`config.mk`:
```
export PLATFORM = asap7
export DESIGN_NAME = weight_loader
export DESIGN_NICKNAME = d
export VERILOG_FILES = /design/src/rtl/weight_loader.sv
export SDC_FILE = /design/constraint.sdc
export NUM_CORES = 1
export LEC_CHECK = 0
export BUFFER_PORTS_ARGS = -buffer_cell BUFx2_ASAP7_75t_R
export CAP_MARGIN = 20
export CORE_ASPECT_RATIO = 0.5
export CORE_MARGIN = 1.2
export CORE_UTILIZATION = 51
export CORNER = TC
export CTS_CLUSTER_DIAMETER = 25
export DETAILED_ROUTE_END_ITERATION = 6
export PLACE_DENSITY = 0.8
export SYNTH_ARGS = -nofsm -noshare
export SYNTH_HDL_FRONTEND = slang
export SYNTH_SLANG_ARGS = --single-unit
```
`constraint.sdc`:
```
# times in ps, capacitances in fF
create_clock -name clk -period 1230 [get_ports clk]
set_input_delay 307.5 -clock clk [delete_from_list [all_inputs] [get_ports clk]]
set_output_delay 307.5 -clock clk [all_outputs]
set_load 0.5 [all_outputs]
```
`src/rtl/weight_loader.sv`:
```
// Weight loader: streams ROW rows into the top of a systolic array,
// zero rows first, then the real rows, then holds conv_ctrl high.
module weight_loader #(
    parameter int COL = 32,
    parameter int ROW = 32,
    parameter int DW  = 8
) (
    input  logic              clk,
    input  logic              rst,
    input  logic              start,
    input  logic [4:0]        weight_dim,
    input  logic              clear,
    input  logic              wt_valid,
    input  logic [COL*DW-1:0] wt_data,
    output logic              wt_ready,
    output logic [COL*DW-1:0] w_row_data,
    output logic              w_shift,
    output logic              conv_ctrl,
    output logic              busy,
    output logic [5:0]        shift_cnt
);

    localparam logic [1:0] S_IDLE = 2'd0;
    localparam logic [1:0] S_PAD  = 2'd1;
    localparam logic [1:0] S_LOAD = 2'd2;
    localparam logic [1:0] S_RUN  = 2'd3;

    localparam logic [5:0] ROW_C = 6'(ROW);

    logic [1:0]        state_q, state_d;
    logic [5:0]        pad_len_q, pad_len_d;
    logic [COL*DW-1:0] row_q, row_d;
    logic              shift_q, shift_d;
    logic              conv_q, conv_d;
    logic              ready_q, ready_d;
    logic              busy_q, busy_d;
    logic [5:0]        cnt_q, cnt_d;
    logic [5:0]        cnt_inc;
    logic [5:0]        dim_w;

    assign dim_w   = {1'b0, weight_dim};
    assign cnt_inc = (cnt_q == ROW_C) ? cnt_q : cnt_q + 6'd1;

    always_comb begin
        state_d   = state_q;
        pad_len_d = pad_len_q;
        row_d     = row_q;
        shift_d   = 1'b0;
        conv_d    = conv_q;
        cnt_d     = cnt_q;
        if (clear) begin
            state_d = S_IDLE;
            conv_d  = 1'b0;
            cnt_d   = '0;
        end else begin
            case (state_q)
                S_IDLE: begin
                    if (start) begin
                        cnt_d  = '0;
                        conv_d = 1'b0;
                        if (dim_w < ROW_C) begin
                            pad_len_d = ROW_C - dim_w;
                            state_d   = S_PAD;
                        end else begin
                            pad_len_d = '0;
                            state_d   = S_LOAD;
                        end
                    end
                end
                S_PAD: begin
                    shift_d = 1'b1;
                    row_d   = '0;
                    cnt_d   = cnt_inc;
                    // A full-length pad means no real rows follow
                    if (cnt_inc == pad_len_q) begin
                        state_d = (pad_len_q == ROW_C) ? S_RUN : S_LOAD;
                    end
                end
                S_LOAD: begin
                    if (wt_valid) begin
                        shift_d = 1'b1;
                        row_d   = wt_data;
                        cnt_d   = cnt_inc;
                        if (cnt_inc == ROW_C) begin
                            state_d = S_RUN;
                        end
                    end
                end
                default: begin
                    conv_d = 1'b1;
                end
            endcase
        end
        ready_d = (state_d == S_LOAD);
        busy_d  = (state_d != S_IDLE);
    end

    always_ff @(posedge clk or posedge rst) begin
        if (rst) begin
            state_q   <= S_IDLE;
            pad_len_q <= '0;
            row_q     <= '0;
            shift_q   <= 1'b0;
            conv_q    <= 1'b0;
            ready_q   <= 1'b0;
            busy_q    <= 1'b0;
            cnt_q     <= '0;
        end else begin
            state_q   <= state_d;
            pad_len_q <= pad_len_d;
            row_q     <= row_d;
            shift_q   <= shift_d;
            conv_q    <= conv_d;
            ready_q   <= ready_d;
            busy_q    <= busy_d;
            cnt_q     <= cnt_d;
        end
    end

    assign wt_ready   = ready_q;
    assign w_row_data = row_q;
    assign w_shift    = shift_q;
    assign conv_ctrl  = conv_q;
    assign busy       = busy_q;
    assign shift_cnt  = cnt_q;

endmodule

```
==> results.yml, run 1 <==
status:
  status: "finished, violations left"
  violations: "slew limit"
pwr:
  power.density_nw_per_um2: 2009
  ir_drop_mv: 1.459
  p_leak_nw: 185.2
timing:
  fin_ws_ps: 523.7
  slew-limit-headroom_pct: -25.06
  finalCritPeriodShare_pct: 57.42
  slew_viol_final: 61
  max_clock_freq_mhz: 1416
  worstMarginPinSlew_ps: 400.2
  rsz0062_at_grt: "no"
  setup_violations: 0
  period_minus_slack_ps: 706.3
  fin_skew_ps: 7.742
  hold_viol: 0
  finalSetupTns_ps: 0
yosys:
  synthArstFlopShare_pct: 100.0
  yosys.cell_count.top_type: "DFFASRHQNx1"
  synth_cell_type_count: 34
  yosysWarnings: 1
  yosys_register_bits: 274
  synth.top_cell.area_share_pct: 58.60
  ys_seq_area_share_pct: 58.60
  synth_top_area_cell: "DFFASRHQNx1"
  postSynthCellCount: 1239
  syn_avg_cell_area_sq_um: 0.1430
  synth_area_sq_um: 177.2
  synth_area_leaders: "DFFASRHQNx1, AO21x1, AND3x1"
  yosys-top-cells-count: "DFFASRHQNx1, INVx1, AO21x1"
  synthFlopType: "DFFASRHQNx1"
critical_path:
  required_ps: 1291
  path_delay_family: "buffers and inverters"
  critical_path_buf_inv_count: 5
  crit_start: "wt_valid"
  critPathCaptureType: "flop"
  regToRegStartpoint: "state_q[1]"
  crit_slowest_cell: "BUFx3"
  cp_max_fo: 79
  start_kind: "primary input"
  crit_chain: "BUFx2 > NAND2x1 > AO21x2 > INVx6 > BUFx24 > BUFx24 > BUFx3 > AND3x1 > AO21x1"
  reg2reg_setup_slack_ps: 575
  cpPeakStageDelay_ps: 80
  crit_top_cell: "BUFx24"
  arrival_ps: 767
  critical_path_class: "primary input to flop"
place:
  port_buffers: 531
  dp_hpwl_um: 3620
  placedCellCount: 2080
  gp_congestion: 0.5971
  place_ws_ps: 462.8
  placed_area_sq_um: 225.1
global_route:
  grt_max_degree: 188
  overflow: 0
  grt_pass1_vias: 12902
  grt_pass1_wl_um: 7193
  track_usage_pct: 12.58
finish:
  antennaDiodeCount: 0
  fin_area_sq_um: 232.7
  drive_gt1_share_pct: 29.84
  fin_nets: 2246
  area_growth_pct: 31.30
  nFillCells: 1830
  fin_cells: 2108
clock_tree:
  clkLatencyLatePin_ps: 83
  cts_resized: 0
  cts_setup_buffers: 0
  clockRootBuffer: "BUFx8"
  cts_hold_buf: 0
  cts.path.max_buffers: 3
  htree_num_levels: 1
  numCtsBuffers: 15
  clock-sinks: 274
  cts_tree: "built"
  path_clk_slew_ps: 19
routing:
  wl_per_cell_um: 2.333
  drcViolationCount: 0
  initialDrtViolationCount: 445
  drt-total-wl_um: 4919
  vias_per_cell: 6.864
  vias: 14469
  firstDrtPassIters: 4
  antenna_left: 0
floorplanning:
  num_io_pins: 532
  die_x_um: 28.76
  dieArea_sq_um: 448.2
  dieHeight_um: 15.58
  num_rows: 48
  start_util_pct: 52.00
  core_sq_um: 340.8
worst_hold_path:
  min_path_type: "flop to flop"
  min_from: "w_row_data[242]"
run:
  maxCapViolCount: 0
==> routing by layer <==
layer,routed length (um),vias to the layer above,global-route usage (%),share of wire (%)
M1,-,5147,-,-
M2,1393,7575,24.30,28
M3,2283,1215,24.64,46
M4,531,528,3.841,11
M5,710,2,9.766,14
M6,0,2,0,0
M7,0,-,0,0
==> sequential cells by signal, indices dropped and copies added, names as in the netlist <==
name	cells
conv_ctrl	1
w_row_data	256
busy	1
wt_ready	1
shift_cnt	6
state_q	2
w_shift	1
pad_len_q	6
==> report_power, final <==
group          internal, mW  switching, mW  total (mW)  leakage [nW]
Combinational        0.0425         0.0599       0.103           138
Sequential            0.171        0.00684       0.178          38.8
Clock                0.0961         0.0905       0.187          8.89
Total                 0.310          0.157       0.468           185
==> cell type report <==
cell class	count	area, sq um	area share [%]
sequential	274	103.9	44.63
multi-input combinational	598	54.05	23.23
timing repair buffer	541	41.22	17.71
inverter	276	12.22	5.250
tie	274	11.98	5.150
clock buffer	23	5.628	2.418
tap	121	3.528	1.516
clock inverter	1	0.2187	0.09398
==> cell families (layout without fill, tap and decap cells) <==
logic type,count (synthesis),in the layout,share of synthesized area (%)
AOI/OAI and AO/OA,288,288,14.65
xor gates and xnor gates,8,8,0.7321
buffers and inverters,366,841,10.88
DFF,274,274,58.60
other,1,274,0.02468
and+or+nand+nor,302,302,15.10
==> placed cells by master, fill, tap and decap left out, drive strengths merged <==
cell type and n:
AND2 5, AND3 265, AND4 3, AND5 1
AO21 270, AO22 2, AO221 1, AO32 2
AOI21 5, BUF 564, DFFASRHQN 274, INV 277
NAND2 10, NAND3 1, NOR2 5, NOR3 1
OA21 3, OA22 1, OA31 2, OAI21 2
OR2 3, OR3 5, OR4 3, TIEHI 274
XNOR2 4, XOR2 4
==> worst min-delay path, cell delays in order (launching register included) <==
cell and delay [ps]:
DFFASRHQNx1 53, INVx1 10, AO21x1 21
==> worst paths after layout <==
kind,end,cells after the start
min in group asynchronous,w_row_data[72],2
max in group asynchronous,w_row_data[199],4
max,w_row_data[84],9
min reg2reg,w_row_data[242],2
min,w_row_data[242],2
max reg2reg,w_row_data[84],10
==> stage by stage <==
stage	power (mW)	util [%]	hold slack, ps
after floorplan	0.2503	-	68.69
after global placement	0.2807	66.05	69.52
after CTS	0.4652	67.77	69.46
after global routing	0.4817	68.28	70.24
after detailed placement	0.2812	66.05	69.45
final	0.4675	68.28	69.15
No activity file was read; power rests on OpenSTA's default activity.
==> run 2: changes to the inputs <==
clock period = 700 ps   (was 1230 ps; I/O delays follow)
==> run 2 against run 1 <==
Against the previous run:
- the flow still finishes with violations (slew limit)
- design area barely moved
- non-clock buffer count grew 1
- die area stayed put
- first-iteration DRC count is 19% higher
- clock-buffer cell count fell by 1
- global-route usage hardly changed
- core utilization rose by 0.051 points
- sequential cell count unchanged
- critical path type is now flop to flop
- critical endpoint is now w_row_data[0]
- largest power group unchanged
==> results.yml, run 2 (synthesis results as in run 1) <==
global_route:
  track_usage_pct: 12.59
  overflow: 0
  grt_max_degree: 257
  grt_pass1_vias: 13071
  grt_pass1_wl_um: 7232
pwr:
  p_switching_mw: 0.2832
  p_int_mw: 0.5429
  switching_share_pct: 34.27
  ir_drop_mv: 2.256
  power_frac_seq_pct: 37.9
  power.density_nw_per_um2: 3548
  p_leak_nw: 185.7
  p_clk_share_pct: 40.1
  combPwrFrac_pct: 22.0
finish:
  drive_gt1_share_pct: 29.95
  layout_common_cells: "BUFx2, DFFASRHQNx1, TIEHIx1"
  area_growth_pct: 31.40
  antennaDiodeCount: 0
  fin_area_sq_um: 232.9
  largest_reg_flops: 256
  fin_nets: 2247
  final_common_cell: "BUFx2"
timing:
  max_clock_freq_mhz: 2076
  fin_skew_ps: 10.33
  rsz0062_at_grt: "no"
  worstMarginPinSlew_ps: 330.0
  slew-limit-headroom_pct: -3.111
  hold_viol: 0
  finalSetupTns_ps: 0
  setup_violations: 0
  period_minus_slack_ps: 481.7
  hold_slack_ps: 69.04
  slew_viol_final: 29
  finalCritPeriodShare_pct: 68.81
clock_tree:
  cts_tree: "built"
  numCtsBuffers: 15
  cts.path.max_buffers: 3
  clkLatencyLatePin_ps: 86
  cts_resized: 0
  clockRootBuffer: "BUFx8"
  htree_num_levels: 1
  cts_setup_buffers: 0
  cts_hold_buf: 0
  path_clk_slew_ps: 23
  clock-sinks: 274
place:
  placed_area_sq_um: 225.6
  dp_hpwl_um: 3582
  port_buffers: 531
  gp_congestion: 0.6094
critical_path:
  arrival_ps: 543
  start_kind: "flop"
  critPathCaptureType: "flop"
  critical_path_class: "flop to flop"
  required_ps: 761
  cp_max_fo: 92
routing:
  drcViolationCount: 0
  drt-total-wl_um: 4942
  initialDrtViolationCount: 528
  vias: 14569
  antenna_left: 0
  firstDrtPassIters: 4
  vias_per_cell: 6.901
  wl_per_cell_um: 2.341
floorplanning:
  num_rows: 48
  dieHeight_um: 15.58
  core_sq_um: 340.8
  start_util_pct: 52.00
  num_io_pins: 532
  dieArea_sq_um: 448.2
  die_x_um: 28.76
run:
  maxCapViolCount: 0
status:
  violations: "slew limit"
  status: "finished, violations left"
worst_hold_path:
  min_path_type: "flop to flop"
## run 2: critical path, cell delays in order (launching register included)
cell         delay [ps]
DFFASRHQNx1          85
INVx2                24
AND2x4               37
NAND2x1              18
AO21x2               37
INVx6                26
BUFx24               48
BUFx6f               43
AND3x1               38
AO21x1               18
## run 2: cell type report
class	count	area [sq um]
repair buffers	542	41.19
flip-flops and latches	274	103.9
fillers	1880	107.9
tie cells	274	11.98
multi-input cells	598	54.05
clock inverters	4	0.5395
well taps	121	3.528
clock buffers	22	5.453
inverters	276	12.28
## run 2: worst paths after layout
check                                     from               to  slack (ps)  cells after the start
worst max-delay path                state_q[1]    w_row_data[0]         218                      9
worst min-delay path            w_row_data[71]   w_row_data[71]          69                      2
worst max register to register      state_q[1]    w_row_data[0]         218                      9
worst min register to register  w_row_data[71]   w_row_data[71]          69                      2
max in group asynchronous                  rst   w_row_data[18]         385                      3
min in group asynchronous                  rst  w_row_data[145]         102                      2
## run 2: per-layer routing
layer,GRT usage (%),part of all wire (%),routed length [um],vias up
M1,-,-,-,5151
M2,24.57,28,1403,7611
M3,25.30,48,2350,1277
M4,3.918,11,546,526
M5,8.566,13,639,2
M6,0,0,0,2
M7,0,0.040,2,-
## run 2: metrics by stage
step	power, mW	instances	util (%)	setup WS, ps
2_1_floorplan	0.4395	1512	-	154.5
3_3_place_gp	0.4948	2082	66.19	221.9
3_5_place_dp	0.4957	2082	66.19	222.4
4_1_cts	0.8223	2108	67.95	260.4
5_1_grt	0.8501	2111	68.33	223.8
6_report	0.8263	2111	68.33	218.3
## run 2: power by group through the flow
stage	clock, mW	sequential [mW]	combinational (mW)
2_1_floorplan	0	0.318	0.121
3_3_place_gp	0	0.321	0.174
3_5_place_dp	0	0.321	0.175
4_1_cts	0.333	0.314	0.175
5_1_grt	0.345	0.314	0.191
6_report	0.332	0.313	0.182
==> run 3: changes to the inputs <==
clock period = 476 ps   (was 700 ps; I/O delays follow)
==> run 3 against run 2 <==
Against the previous run:
- wire length grew 1.2%
- core utilization fell by 0.12 points
- the run ends with slew limit, setup timing unresolved
- sequential power is 47% higher
- critical path type unchanged
==> results.yml, run 3 (synthesis results as in run 1) <==
pwr:
  power.density_nw_per_um2: 5187
  p_leak_nw: 183.9
  ir_drop_mv: 3.545
clock_tree:
  cts_setup_buffers: 0
  clock-sinks: 274
  clockRootBuffer: "BUFx8"
  htree_num_levels: 1
  cts_hold_buf: 0
  cts.path.max_buffers: 3
  cts_tree: "built"
  numCtsBuffers: 15
  clkLatencyLatePin_ps: 84
  path_clk_slew_ps: 18
  cts_resized: 0
routing:
  vias: 14708
  drt-total-wl_um: 5001
  vias_per_cell: 6.961
  initialDrtViolationCount: 587
  wl_per_cell_um: 2.367
  drcViolationCount: 0
  wl_m2_um: 1425
  wl_m3_um: 2342
  dr_wl_m4_um: 550
  firstDrtPassIters: 4
  antenna_left: 0
worst_hold_path:
  min_path_type: "primary input to async pin"
finish:
  seqCellArea_sq_um: 103.9
  area_growth_pct: 31.17
  nFillCells: 1839
  largest_reg_flops: 256
  layout_common_cells: "BUFx2, DFFASRHQNx1, TIEHIx1"
  fin_util_pct: 68.21
  antennaDiodeCount: 0
  final_common_cell: "BUFx2"
  multiInputGateArea_sq_um: 54.05
  fin_area_sq_um: 232.5
  fin_nets: 2249
  drive_gt1_share_pct: 30.02
floorplanning:
  dieArea_sq_um: 448.2
  num_rows: 48
  core_sq_um: 340.8
  dieHeight_um: 15.58
  start_util_pct: 52.00
  num_io_pins: 532
  die_x_um: 28.76
status:
  status: "finished, violations left"
  violations: "slew limit, setup timing"
critical_path:
  critical_path_class: "flop to flop"
  regToRegStartpoint: "state_q[1]"
  arrival_ps: 611
  worstReg2RegEnd: "w_row_data[128]"
  required_ps: 537
  cp_max_fo: 224
  critPathCaptureType: "flop"
  start_kind: "flop"
  reg2reg_setup_slack_ps: -73
  r2r_cells: 6
timing:
  period_minus_slack_ps: 549.5
  rsz0062_at_grt: "no"
  finalCritPeriodShare_pct: 115.4
  max_clock_freq_mhz: 1820
  fin_ws_ps: -73.45
  finalSetupTns_ps: -2045
  slew_viol_final: 125
  slew-limit-headroom_pct: -71.10
  fin_skew_ps: 7.379
  setup_violations: 34
  worstMarginPinSlew_ps: 547.5
  hold_viol: 0
global_route:
  overflow: 0
  track_usage_pct: 12.80
  grt_max_degree: 225
  grt_pass1_vias: 13093
  busiest_layer: "M2"
  grt_util_m2_pct: 25.27
  grt_pass1_wl_um: 7325
  use_m3_pct: 25.26
  use_m4_pct: 3.816
run:
  maxCapViolCount: 0
place:
  port_buffers: 531
  gp_congestion: 0.6193
  placed_area_sq_um: 226.4
  dp_hpwl_um: 3717
[run 3: changes by cell type in the layout (fill, tap and decap cells not counted), sizes merged]
cell / before / now
CKINVDC: 0 / 1
INV: 280 / 281
[run 3: worst max-delay path by stage]
stage,cells after the start,slack [ps],start,endpoint
6_report,6,-73,state_q[1],w_row_data[128]
3_5_place_dp,6,98,clear,w_row_data[203]
5_1_grt,6,73,state_q[1],w_row_data[128]
3_3_place_gp,6,95,state_q[1],w_row_data[128]
2_1_floorplan,1,115,rst,busy
4_1_cts,6,94,state_q[1],w_row_data[128]
[run 3: final cells by class]
class / instances / area share (%)
Sequential cell: 274 / 44.68
Multi-Input combinational cell: 598 / 23.25
Timing Repair Buffer: 544 / 17.52
Inverter: 276 / 5.281
Tie cell: 274 / 5.155
Clock buffer: 20 / 2.264
Tap cell: 121 / 1.518
Clock inverter: 6 / 0.3387
[run 3: where the power goes]
group | internal (mW) | switching, mW | total (mW)
registers | 0.443 | 0.0179 | 0.461
clock network | 0.240 | 0.241 | 0.481
logic | 0.107 | 0.157 | 0.264
total | 0.790 | 0.416 | 1.21
[run 3: worst max-delay path, cell delays in order (launching register included)]
cell	delay, ps
DFFASRHQNx1	82
INVx2	25
AND2x4	24
BUFx10	40
BUFx3	100
AND3x1	42
AO21x1	18
[run 3: layer usage]
metal / vias to the layer above / part of all wire, %
M7: - / 0
M6: 0 / 0
M5: 2 / 14
M4: 563 / 11
M3: 1357 / 47
M2: 7631 / 28
M1: 5155 / -
[run 3: per-stage QoR]
| stage | std cells | total power, mW | setup WS [ps] | hold slack (ps) |
|---|---|---|---|---|
| after floorplan | 1512 | 0.6461 | 115.1 | 68.69 |
| after global placement | 2087 | 0.7329 | 94.53 | 69.52 |
| after detailed placement | 2087 | 0.7340 | 97.84 | 69.61 |
| after CTS | 2113 | 1.206 | 94.06 | 49.65 |
| after global routing | 2113 | 1.240 | 73.47 | 47.77 |
| final | 2113 | 1.206 | -73.45 | 51.43 |
